==> config.mk <==
export PLATFORM = ihp-sg13g2
export DESIGN_NAME = pc_sequencer
export DESIGN_NICKNAME = d
export VERILOG_FILES = /design/src/rtl/pc_sequencer.sv
export SDC_FILE = /design/constraint.sdc
export NUM_CORES = 1
export LEC_CHECK = 0
export BUFFER_PORTS_ARGS = -buffer_cell sg13g2_buf_2
export CAP_MARGIN = 25
export CORE_MARGIN = 20
export CORE_UTILIZATION = 54
export DETAILED_ROUTE_END_ITERATION = 16
export GPL_ROUTABILITY_DRIVEN = 1
export PLACE_DENSITY = 0.81
export SETUP_SLACK_MARGIN = 0.1
export SYNTH_ARGS = -nofsm -noshare
export SYNTH_HDL_FRONTEND = slang
export SYNTH_SLANG_ARGS = --single-unit
==> constraint.sdc <==
create_clock -name clk_i -period 1.73 [get_ports clk_i]
set_clock_uncertainty 0.1 [all_clocks]
set_input_delay 0.2595 -clock clk_i [delete_from_list [all_inputs] [get_ports clk_i]]
set_output_delay 0.2595 -clock clk_i [all_outputs]
set_load 0.005 [all_outputs]
==> src/rtl/pc_sequencer.sv <==
// Fetch/execute sequencer: owns the program counter, issues one instruction at a time
// and resolves jumps/branches. Optional retired-instruction counter enabled by RETIRE_CNT_EN.
module pc_sequencer #(
  parameter int PC_W     = 16,
  parameter int RESET_PC = 0,
  parameter int PROG_LEN = 256
) (
  input  logic            clk_i,
  input  logic            reset_i,
  input  logic            start_i,
  input  logic [3:0]      opcode_i,
  input  logic            ex_done_i,
  input  logic            cmp_eq_i,
  input  logic            cmp_lt_i,
  input  logic [PC_W-1:0] tgt_i,
  output logic [PC_W-1:0] pc_o,
  output logic            issue_o,
  output logic            busy_o,
  output logic            halted_o,
  output logic            fault_o
`ifdef RETIRE_CNT_EN
  ,
  output logic [31:0]     retired_o
`endif
);

  localparam logic [1:0] StIdle  = 2'd0;
  localparam logic [1:0] StFetch = 2'd1;
  localparam logic [1:0] StExec  = 2'd2;
  localparam logic [1:0] StHalt  = 2'd3;

  localparam logic [3:0] OpJmp  = 4'b0010;
  localparam logic [3:0] OpBne  = 4'b1010;
  localparam logic [3:0] OpBeq  = 4'b1011;
  localparam logic [3:0] OpBlt  = 4'b1100;
  localparam logic [3:0] OpHalt = 4'b1110;
  localparam logic [3:0] OpTba  = 4'b1111;

  localparam logic [PC_W-1:0] ResetPc = PC_W'(RESET_PC);
  // One extra bit so PROG_LEN == 2^PC_W still means "every pc is valid".
  localparam logic [PC_W:0]   ProgLen = (PC_W+1)'(PROG_LEN);

  logic [1:0]      state_q, state_d;
  logic [PC_W-1:0] pc_q, pc_d;
  logic [3:0]      op_q, op_d;
  logic            fault_q, fault_d;
  logic            busy_q, halted_q;

  logic [PC_W-1:0] pcInc;
  logic            fetchFault;
  logic            startOk;
  logic            isTba;
  logic            branchTaken;

  assign pcInc      = pc_q + PC_W'(1);
  assign fetchFault = ({1'b0, pc_q} >= ProgLen);
  assign startOk    = start_i && ((state_q == StIdle) || (state_q == StHalt));
  assign isTba      = (state_q == StFetch) && !fetchFault && (opcode_i == OpTba);
  assign issue_o    = (state_q == StFetch) && !fetchFault &&
                      (opcode_i != OpHalt) && (opcode_i != OpTba);

  always_comb begin
    branchTaken = 1'b0;
    case (op_q)
      OpJmp:   branchTaken = 1'b1;
      OpBeq:   branchTaken = cmp_eq_i;
      OpBne:   branchTaken = !cmp_eq_i;
      OpBlt:   branchTaken = cmp_lt_i;
      default: branchTaken = 1'b0;
    endcase
  end

  // The range check outranks the opcode: a pc past the program never issues.
  always_comb begin
    state_d = state_q;
    pc_d    = pc_q;
    op_d    = op_q;
    fault_d = fault_q;
    case (state_q)
      StIdle: begin
        if (start_i) begin
          state_d = StFetch;
          pc_d    = ResetPc;
          fault_d = 1'b0;
        end
      end
      StFetch: begin
        if (fetchFault) begin
          state_d = StHalt;
          fault_d = 1'b1;
        end else if (opcode_i == OpHalt) begin
          state_d = StHalt;
        end else if (isTba) begin
          pc_d = pcInc;
        end else begin
          op_d    = opcode_i;
          state_d = StExec;
        end
      end
      StExec: begin
        if (ex_done_i) begin
          pc_d    = branchTaken ? tgt_i : pcInc;
          state_d = StFetch;
        end
      end
      StHalt: begin
        if (start_i) begin
          state_d = StFetch;
          pc_d    = ResetPc;
          fault_d = 1'b0;
        end
      end
      default: state_d = StIdle;
    endcase
  end

  always_ff @(posedge clk_i) begin
    if (reset_i) begin
      state_q  <= StIdle;
      pc_q     <= ResetPc;
      op_q     <= 4'd0;
      fault_q  <= 1'b0;
      busy_q   <= 1'b0;
      halted_q <= 1'b0;
    end else begin
      state_q  <= state_d;
      pc_q     <= pc_d;
      op_q     <= op_d;
      fault_q  <= fault_d;
      busy_q   <= (state_d == StFetch) || (state_d == StExec);
      halted_q <= (state_d == StHalt);
    end
  end

  assign pc_o     = pc_q;
  assign busy_o   = busy_q;
  assign halted_o = halted_q;
  assign fault_o  = fault_q;

`ifdef RETIRE_CNT_EN
  logic [31:0] retired_q, retired_d;

  // Completed instructions plus skipped TBA slots; saturates rather than wrapping.
  always_comb begin
    retired_d = retired_q;
    if (startOk) begin
      retired_d = 32'd0;
    end else if (((state_q == StExec) && ex_done_i) || isTba) begin
      if (retired_q != 32'hFFFF_FFFF) begin
        retired_d = retired_q + 32'd1;
      end
    end
  end

  always_ff @(posedge clk_i) begin
    if (reset_i) begin
      retired_q <= 32'd0;
    end else begin
      retired_q <= retired_d;
    end
  end

  assign retired_o = retired_q;
`else
  logic unusedStartOk;
  assign unusedStartOk = startOk;
`endif

endmodule

==> run metrics, run 1 <==
Worst setup EP type flop; Ys Warns 1; Vias/cell 5.83; XOR/XNOR share of the synthesized area 0%; Worst slew margin 85.6%; RSZ-0062 raised after global routing false; PD cells 343 nW/um^2; crit-path cells nor4_2, nand4_1, nand2_1, nand3_1, buf_1, o21ai_1, o21ai_1; max-fanout violation count 0; share of layout cells above drive strength 1 19.8%; global-route wire length before repair 10,900 um; max-slew violations 0; Sw Share 21.9%; Avg Inst Size Synth 14.3 sq um; CTS clk-pin slew, worst paths 0.06 ns; Total Power 1.30 mW; static leakage 110 nW; Iter 0 DRT Violations 118; sum of negative setup slack 0 ns; number of core rows 19; Worst Tran Pin Value 0.360 ns; Fmax 658 MHz; drt wl/cell 22.8 um; most numerous cell on the critical path o21ai_1; # DRC 0; Hold Crit Start tgt_i[0]; Metal4 WL 323 um; CP max FO 6; Mapped Area 3010 sq um; simple-gate area share of the yosys netlist 32.2%; worst skew pair latency 0.20 ns; number of synthesized register bits 25; vias in the first global route 1,790; Buffers on Ports 45; critical path's slowest cell dfrbpq_1; Reg power frac 63.2%; Initial Util 56.4%; largest family of logic cells by synthesized area simple AND/OR/NAND/NOR gates; top cells by area, synth dfrbpq_1 (41%), o21ai_1 (9.0%), nor2b_1 (5.4%), and2_1 (4.5%), a22oi_1 (4.3%); Comb power frac 17.8%; Max-Cap Viols 0; Metal3 routed WL 3010 um; layout net count 328; Post-Syn Instances 210; DRT Pass-1 Iters 4; core area 5340 sq um; global route overflow 0; sw power 0.286 mW; RePlAce Congestion 0.516; setup violators final 0; most frequent cells in the layout buf_2 (49), o21ai_1 (30), dfrbpq_1 (25), tiehi (25), buf_1 (22); post-route ant nets 0; mux share of post-synthesis cell area 2.41%; Post-Route WL 6920 um; H-tree levels 2; Final Hold Viols 0; hold_buf cts 0; Placed Instances 291; dominant cell type by area after synthesis dfrbpq_1; All-Layer GR Usage 7.52%; clock buffer count from CTS 5; initial antenna violation count 0; Worst R2R Start pc_o[10]; part of the cycle the worst path needs 87.8%; Seq/Total Area, Yosys 40.7%; Die Height 115 um; Non-Filler Instances 303; fin crit period 1.52 ns; total number of vias 1,765; Yosys top cell area share 40.7%; CTS Buffer Depth 2; commonest non-fill, non-tap cell in the layout buf_2; Critical Path AT 1.49 ns; total die area 13,200 sq um; Die X-Extent 115 um; n_diodes 0; CP startpoint pc_o[10]; clock power share 19.0%; Metal2 WL 3590 um; Peak VDD IR 0.00440 V; library cells used by synthesis 29; required time worst endpoint 1.70 ns; clk root buf buf_4; WS Path Type flop to flop; largest net degree at the start of global routing 9; CTS sink cnt 25; area grow syn2layout 26.0%; delay-heaviest family, CP simple AND/OR/NAND/NOR gates; Internal Power 1.02 mW; compound-cell area share of the yosys netlist 19.6%; top-level port count 46; worst hold path type primary input to flop; hpwl dp 5500 um; CP Launch Type flop; status finished, final reports clean; Tap Cells 0; TritonCTS clock tree built; crit-path max cell delay 0.24 ns; worst path buffer plus inverter count 1
worst reg2reg max path, stage by stage, from the launching register on:
cell and delay (ns):
dfrbpq_1 0.24, nor4_2 0.22, nand4_1 0.18, nand2_1 0.13
nand3_1 0.16, buf_1 0.17, o21ai_1 0.12, o21ai_1 0.07
state kept, by name (all words and copies together), names as in the netlist:
name      cells
op_q          4
state_q       2
pc_o         16
busy_o        1
fault_o       1
halted_o      1
path summary, 6_finish.rpt:
kind | endpoint | slack (ns) | depth (start not counted)
setup / recovery | pc_o[2] | 0.21 | 7
hold / removal | pc_o[0] | 0.15 | 3
setup reg to reg | pc_o[2] | 0.21 | 7
hold reg to reg | fault_o | 0.23 | 2
final cells by class:
class / count / area, sq um
Clock buffer: 5 / 72.6
Clock inverter: 3 / 16.3
Fill cell: 286 / 1550
Inverter: 11 / 61.7
Multi-Input combinational cell: 163 / 1630
Sequential cell: 25 / 1220
Tie cell: 25 / 181
Timing Repair Buffer: 71 / 604
metal layers:
layer | GRT usage [%] | vias up | share of wire (%)
Metal5 | 0 | - | 0
Metal4 | 0 | 0 | 4.7
Metal3 | 11.6 | 66 | 43
Metal2 | 19.5 | 764 | 52
Metal1 | - | 935 | -
through the flow:
step | setup WS [ns] | area (sq um) | hold WS, ns | utilization [%]
2_1_floorplan | 0.370 | 3190 | 0.197 | -
3_3_place_gp | 0.188 | 3670 | 0.217 | 68.8
3_5_place_dp | 0.175 | 3670 | 0.222 | 68.8
4_1_cts | 0.119 | 3760 | 0.142 | 70.4
5_1_grt | 0.102 | 3800 | 0.137 | 71.0
6_report | 0.211 | 3800 | 0.147 | 71.0
power by group through the flow:
stage / logic, mW / clock network, mW / registers [mW]
after floorplan: 0.141 / 0 / 0.833
after global placement: 0.214 / 0 / 0.835
after detailed placement: 0.219 / 0 / 0.835
after CTS: 0.220 / 0.252 / 0.823
after global routing: 0.255 / 0.275 / 0.824
final: 0.232 / 0.247 / 0.824
Yosys cell counts:
master,count
o21ai_1,30
dfrbpq_1,25
nor2b_1,18
and2_1,15
nor3_1,14
a22oi_1,12
nand2_1,11
a21oi_1,10
inv_1,10
nor2_1,9
buf_1,7
nand2b_1,6
nand4_1,6
a221oi_1,5
nand3_1,5
mux2_1,4
and3_1,3
nor4_2,3
or4_1,3
a21o_1,2
and4_1,2
buf_2,2
nor4_1,2
buf_4,1
inv_2,1
nand2_2,1
nor2b_2,1
or3_1,1
tiehi,1
cells by family after synthesis:
kind of cell    Yosys count
simple gates            100
compound gates           59
flops                    25
buf+inv                  21
mux                       4
other cells               1
timing repair:
item / CTS / global route
gates resized for setup: 0 / 2
hold endpoints to repair: 0 / 0
setup buffers: 0 / 4
endpoints found under the setup margin: 0 / 10
No activity file was read; power rests on OpenSTA's default activity.
==> run 2: changes to the inputs <==
- ABC_AREA: not set -> 1
- CORE_UTILIZATION: 54 -> 48
- PLACE_DENSITY: 0.81 -> 0.78
- clock period: 1.73 -> 1.3 ns (I/O delays scaled with it)
==> run 2 against run 1 <==
Compared with the run above:
- the run now ends with negative setup slack unresolved
- via count grew 22%
- sequential share of layout area decreased by 4.5 points
- area after synthesis fell by 12%
- routed wire length increased by 35%
- non-clock buffer count rose by 78
- fmax is 7.4% lower
- count of clock-buffer cells in the layout unchanged
- synthesized cell count fell by 9.5%
- global-route usage up 0.78 points
- design area grew 17%
- critical path type unchanged
- critical endpoint is now pc_o[13]
- largest cell class is now non-clock buffers
==> run metrics, run 2 <==
area grow syn2layout 67.5%; library cells used by synthesis 24; Fillers 158; # DRC 0; number of core rows 18; Core Util, Final 88.6%; H-tree levels 2; Avg Inst Size Synth 14.0 sq um; setup ws final -0.341 ns; Mapped Area 2660 sq um; Post-Route WL 9380 um; largest net degree at the start of global routing 9; global route overflow 0; number of flip-flops under the largest register name 16; Metal2 WL 4480 um; total die area 13,100 sq um; Die Height 114 um; TritonCTS clock tree built; CP Launch Type flop; Metal3 routed WL 3380 um; Max-Cap Viols 0; most frequent cells in the layout buf_1 (77), buf_2 (59), tiehi (25), inv_1 (22), a21oi_1 (21); Die X-Extent 114 um; clock buffer count from CTS 5; status finished, violations left; Yosys top cell area share 46.0%; Non-Filler Instances 365; All-Layer GR Usage 8.31%; n_diodes 0; initial antenna violation count 0; most common cell in the netlist inv_1; top-level port count 46; fin area 4450 sq um; Post-synth top cells inv_1 (30), a21oi_1 (29), dfrbpq_1 (25); part of the cycle the worst path needs 126%; Iter 0 DRT Violations 199; commonest non-fill, non-tap cell in the layout buf_1; setup violators final 24; DRT Pass-1 Iters 4; clk root buf buf_4; hpwl dp 5210 um; CTS clk-pin slew, worst paths 0.05 ns; required time worst endpoint 1.24 ns; Seq/Total Area, Yosys 46.0%; max-fanout violation count 0; fin crit period 1.64 ns; Critical Path AT 1.58 ns; max-slew violations 0; clock power share 8.4%; Worst Tran Pin Value 0.186 ns; worst skew pair latency 0.20 ns; vias in the first global route 1,903; CP max FO 3; Post-Syn Instances 190; number of synthesized register bits 25; Most used DFF post-synth dfrbpq_1; static leakage 78.6 nW; Worst setup EP type flop; Sw Share 33.9%; Buffers on Ports 45; Internal Power 2.65 mW; Total Power 4.01 mW; Placed Instances 320; post-route ant nets 0; RSZ-0062 raised after global routing true; Vias/cell 5.91; RePlAce Congestion 0.504; share of layout cells above drive strength 1 34.2%; worst hold path type primary input to flop; hold_buf cts 0; dominant cell type by area after synthesis dfrbpq_1; top cells by area, synth dfrbpq_1 (46%), a21oi_1 (9.9%), inv_1 (6.1%), nand3_1 (5.1%), o21ai_1 (5.1%); Placed Area 3790 sq um; drt wl/cell 25.7 um; Final Hold Viols 0; total number of vias 2,157; core area 5030 sq um; CTS Buffer Depth 2; Metal4 WL 1480 um; global-route wire length before repair 11,700 um; Peak VDD IR 0.0144 V; Worst slew margin 92.6%; WS Path Type flop to flop; sum of negative setup slack -5.49 ns; PD cells 901 nW/um^2; Tap Cells 0; layout net count 390; failing checks negative setup slack; Comb power frac 55.9%; CTS sink cnt 25; Fmax 609 MHz; Ys Warns 1; Reg power frac 35.7%; Initial Util 52.9%; sw power 1.36 mW
==> run 2: area by class of cell <==
class                      instances  area [sq um]  share of cell area, %
timing repair buffer             149          1440                   32.2
multi-input combinational        127          1310                   29.5
sequential                        25          1240                   27.8
inverter                          31           198                   4.44
tie                               25           181                   4.07
clock buffer                       5          72.6                   1.63
clock inverter                     3          16.3                  0.367
==> run 2: worst max-delay path, stage by stage, from the launching register on <==
cell	delay, ns
dfrbpq_2	0.20
nand2_2	0.06
nor3_2	0.09
nand4_1	0.12
buf_2	0.13
nor3_2	0.10
nand4_1	0.11
buf_2	0.13
nor2_2	0.07
inv_1	0.05
nand2_1	0.04
nand3_1	0.10
a221oi_1	0.18
==> run 2: final timing paths <==
check | from | end | slack (ns) | cells past startpoint
setup / recovery | pc_o[1] | pc_o[13] | -0.34 | 12
hold / removal | opcode_i[0] | op_q[0] | 0.09 | 3
setup reg to reg | pc_o[1] | pc_o[13] | -0.34 | 12
hold reg to reg | fault_o | fault_o | 0.22 | 2
==> run 2: cells by family (layout without fill, tap and decap cells) <==
group | Yosys count | count (layout) | synth area share [%]
flops | 25 | 25 | 46.0
other cells | 1 | 25 | 0.273
simple gates | 65 | 65 | 21.6
xor+xnor | 4 | 4 | 2.18
compound gates | 58 | 58 | 21.8
buf+inv | 37 | 188 | 8.12
==> run 2: power groups by stage <==
stage / clock [mW] / sequential (mW) / combinational, mW
after floorplan: 0 / 1.46 / 0.776
after global placement: 0 / 1.43 / 1.39
after detailed placement: 0 / 1.44 / 1.42
after CTS: 0.324 / 1.42 / 1.90
after global routing: 0.371 / 1.45 / 2.40
final: 0.336 / 1.43 / 2.24
==> run 2: metrics by stage <==
stage	hold WS, ns	worst slack, ns
finish	0.0855	-0.341
global route	0.0796	-0.421
CTS	0.0696	-0.175
detailed placement	0.197	-0.221
global placement	0.196	-0.166
floorplan	0.151	-0.260
==> run 2: routing by layer <==
metal,vias to the layer above,track usage (%),part of all wire (%)
Metal5,-,0,0.35
Metal4,7,0.598,16
Metal3,194,11.2,36
Metal2,950,23.0,48
Metal1,1006,-,-
==> run 2: what timing repair did <==
item | CTS | global route
gates resized for setup | 27 | 24
endpoints found under the hold margin | 0 | 0
setup buffers | 29 | 8
pin swaps | 16 | 17
endpoints found under the setup margin | 22 | 24
==> run 3: changes to the inputs <==
- ABC_CLOCK_PERIOD_IN_PS: not set -> 1300
- GPL_TIMING_DRIVEN: not set -> 0
==> run 3 against run 2 <==
Compared with the run above:
- the run still ends with negative setup slack unresolved
- critical path type unchanged
- largest cell class unchanged
- design area rose by 8.6%
- count of clock-buffer cells in the layout did not move
- register-to-register slack got worse by 0.29 ns
- routed wire length rose by 27%
- global-route usage rose by 0.62 points
- critical endpoint is now pc_o[10]
==> run metrics, run 3 (synthesized netlist as in run 2, its figures left out) <==
CP max FO 3; vias in the first global route 1,893; Die X-Extent 114 um; All-Layer GR Usage 8.93%; CTS sink cnt 25; RSZ-0062 raised after global routing true; H-tree levels 2; worst hold path type primary input to flop; fin area 4840 sq um; sw power 1.80 mW; Max-Cap Viols 0; post-route ant nets 0; Tap Cells 0; # DRC 0; number of flip-flops under the largest register name 16; Iter 0 DRT Violations 286; max-fanout violation count 0; Comb power frac 66.0%; area grow syn2layout 81.9%; total die area 13,100 sq um; global-route wire length before repair 12,600 um; TritonCTS clock tree built; max-slew violations 0; Internal Power 3.58 mW; Placed Area 3380 sq um; status finished, violations left; Worst Tran Pin Value 0.233 ns; static leakage 77.3 nW; Core Util, Final 96.2%; largest net degree at the start of global routing 9; share of layout cells above drive strength 1 39.1%; worst skew pair latency 0.21 ns; Fmax 518 MHz; Final Hold Viols 0; global route overflow 0; Post-Route WL 11,900 um; clock buffer count from CTS 5; n_diodes 0; Worst setup EP type flop; clock power share 6.5%; DRT Pass-1 Iters 5; Peak VDD IR 0.0184 V; WS Path Type flop to flop; initial antenna violation count 0; Critical Path AT 1.91 ns; Buffers on Ports 45; sum of negative setup slack -11.85 ns; number of core rows 18; most frequent cells in the layout buf_1 (73), buf_2 (59), tiehi (25), inv_1 (23), a21oi_1 (19); fin crit period 1.93 ns; Worst slew margin 90.7%; Vias/cell 6.50; RePlAce Congestion 0.504; Reg power frac 27.4%; Die Height 114 um; commonest non-fill, non-tap cell in the layout buf_1; clk root buf buf_4; top-level port count 46; required time worst endpoint 1.28 ns; Initial Util 52.9%; total number of vias 2,412; Sw Share 33.4%; setup ws final -0.632 ns; CTS Buffer Depth 2; CP Launch Type flop; Fillers 70; failing checks negative setup slack; drt wl/cell 32.2 um; CTS clk-pin slew, worst paths 0.06 ns; hold_ws 0.0593 ns; part of the cycle the worst path needs 149%; setup violators final 25; layout net count 396; hpwl dp 4680 um; PD cells 1110 nW/um^2; core area 5030 sq um
## run 3: changes by cell type in the layout (fill, tap and decap cells not counted), moves of 4 or more
cell,previous run,this run
buf_16,2,8
nor2_1,10,4
nor2_2,6,12
buf_8,10,15
buf_1,77,73
dfrbpq_1,18,14
dfrbpq_2,7,11
## run 3: critical path, stage by stage, from the launching register on
cell	delay, ns
dfrbpq_2	0.20
inv_1	0.07
nand4_1	0.15
nor2_2	0.12
nor2_2	0.07
nor4_2	0.22
inv_1	0.12
buf_2	0.11
nor2_2	0.12
inv_4	0.06
buf_16	0.08
buf_1	0.09
buf_8	0.09
a21oi_1	0.10
a221oi_1	0.10
## run 3: cell type report
| type | instances | area, sq um | share of cell area [%] |
|---|---|---|---|
| repair buffers | 149 | 1660 | 34.3 |
| multi-input cells | 127 | 1340 | 27.7 |
| flip-flops and latches | 25 | 1240 | 25.7 |
| inverters | 31 | 200 | 4.12 |
| tie cells | 25 | 181 | 3.75 |
| plain buffers | 6 | 120 | 2.47 |
| clock buffers | 5 | 72.6 | 1.50 |
| clock inverters | 3 | 16.3 | 0.337 |
## run 3: per-layer routing
layer / global-route usage [%] / wire length (um) / part of all wire [%]
Metal5: 0 / 31 / 0.26
Metal4: 0.784 / 2220 / 19
Metal3: 11.6 / 4050 / 34
Metal2: 25.2 / 5650 / 47
## run 3: repair_timing
| item | 4_1_cts | 5_1_grt |
|---|---|---|
| pin swaps | 19 | 21 |
| endpoints found under the hold margin | 0 | 0 |
| resized for setup | 44 | 57 |
| setup buffers | 72 | 24 |
| setup endpoints to repair | 22 | 26 |
| hold buffers | 0 | 0 |
## run 3: through the flow
step	setup slack (ns)	std cells	total power, mW
5_1_grt	-0.691	371	5.55
2_1_floorplan	-0.260	214	2.23
4_1_cts	-0.260	347	3.77
6_report	-0.632	371	5.37
3_5_place_dp	-0.710	267	2.64
3_3_place_gp	-0.498	259	2.56
## run 3: power by group through the flow
stage	Combinational [mW]	Clock [mW]	Sequential, mW
after floorplan	0.776	0	1.46
after global placement	1.09	0	1.47
after detailed placement	1.16	0	1.47
after CTS	1.99	0.333	1.45
after global routing	3.69	0.377	1.49
final	3.55	0.352	1.47
## run 3: path summary, 6_finish.rpt
path / start / endpoint / slack, ns / cells past startpoint
worst min register to register: fault_o / fault_o / 0.23 / 2
worst max-delay path: pc_o[14] / pc_o[10] / -0.63 / 14
worst min-delay path: reset_i / pc_o[10] / 0.06 / 2
worst max register to register: pc_o[14] / pc_o[10] / -0.63 / 14
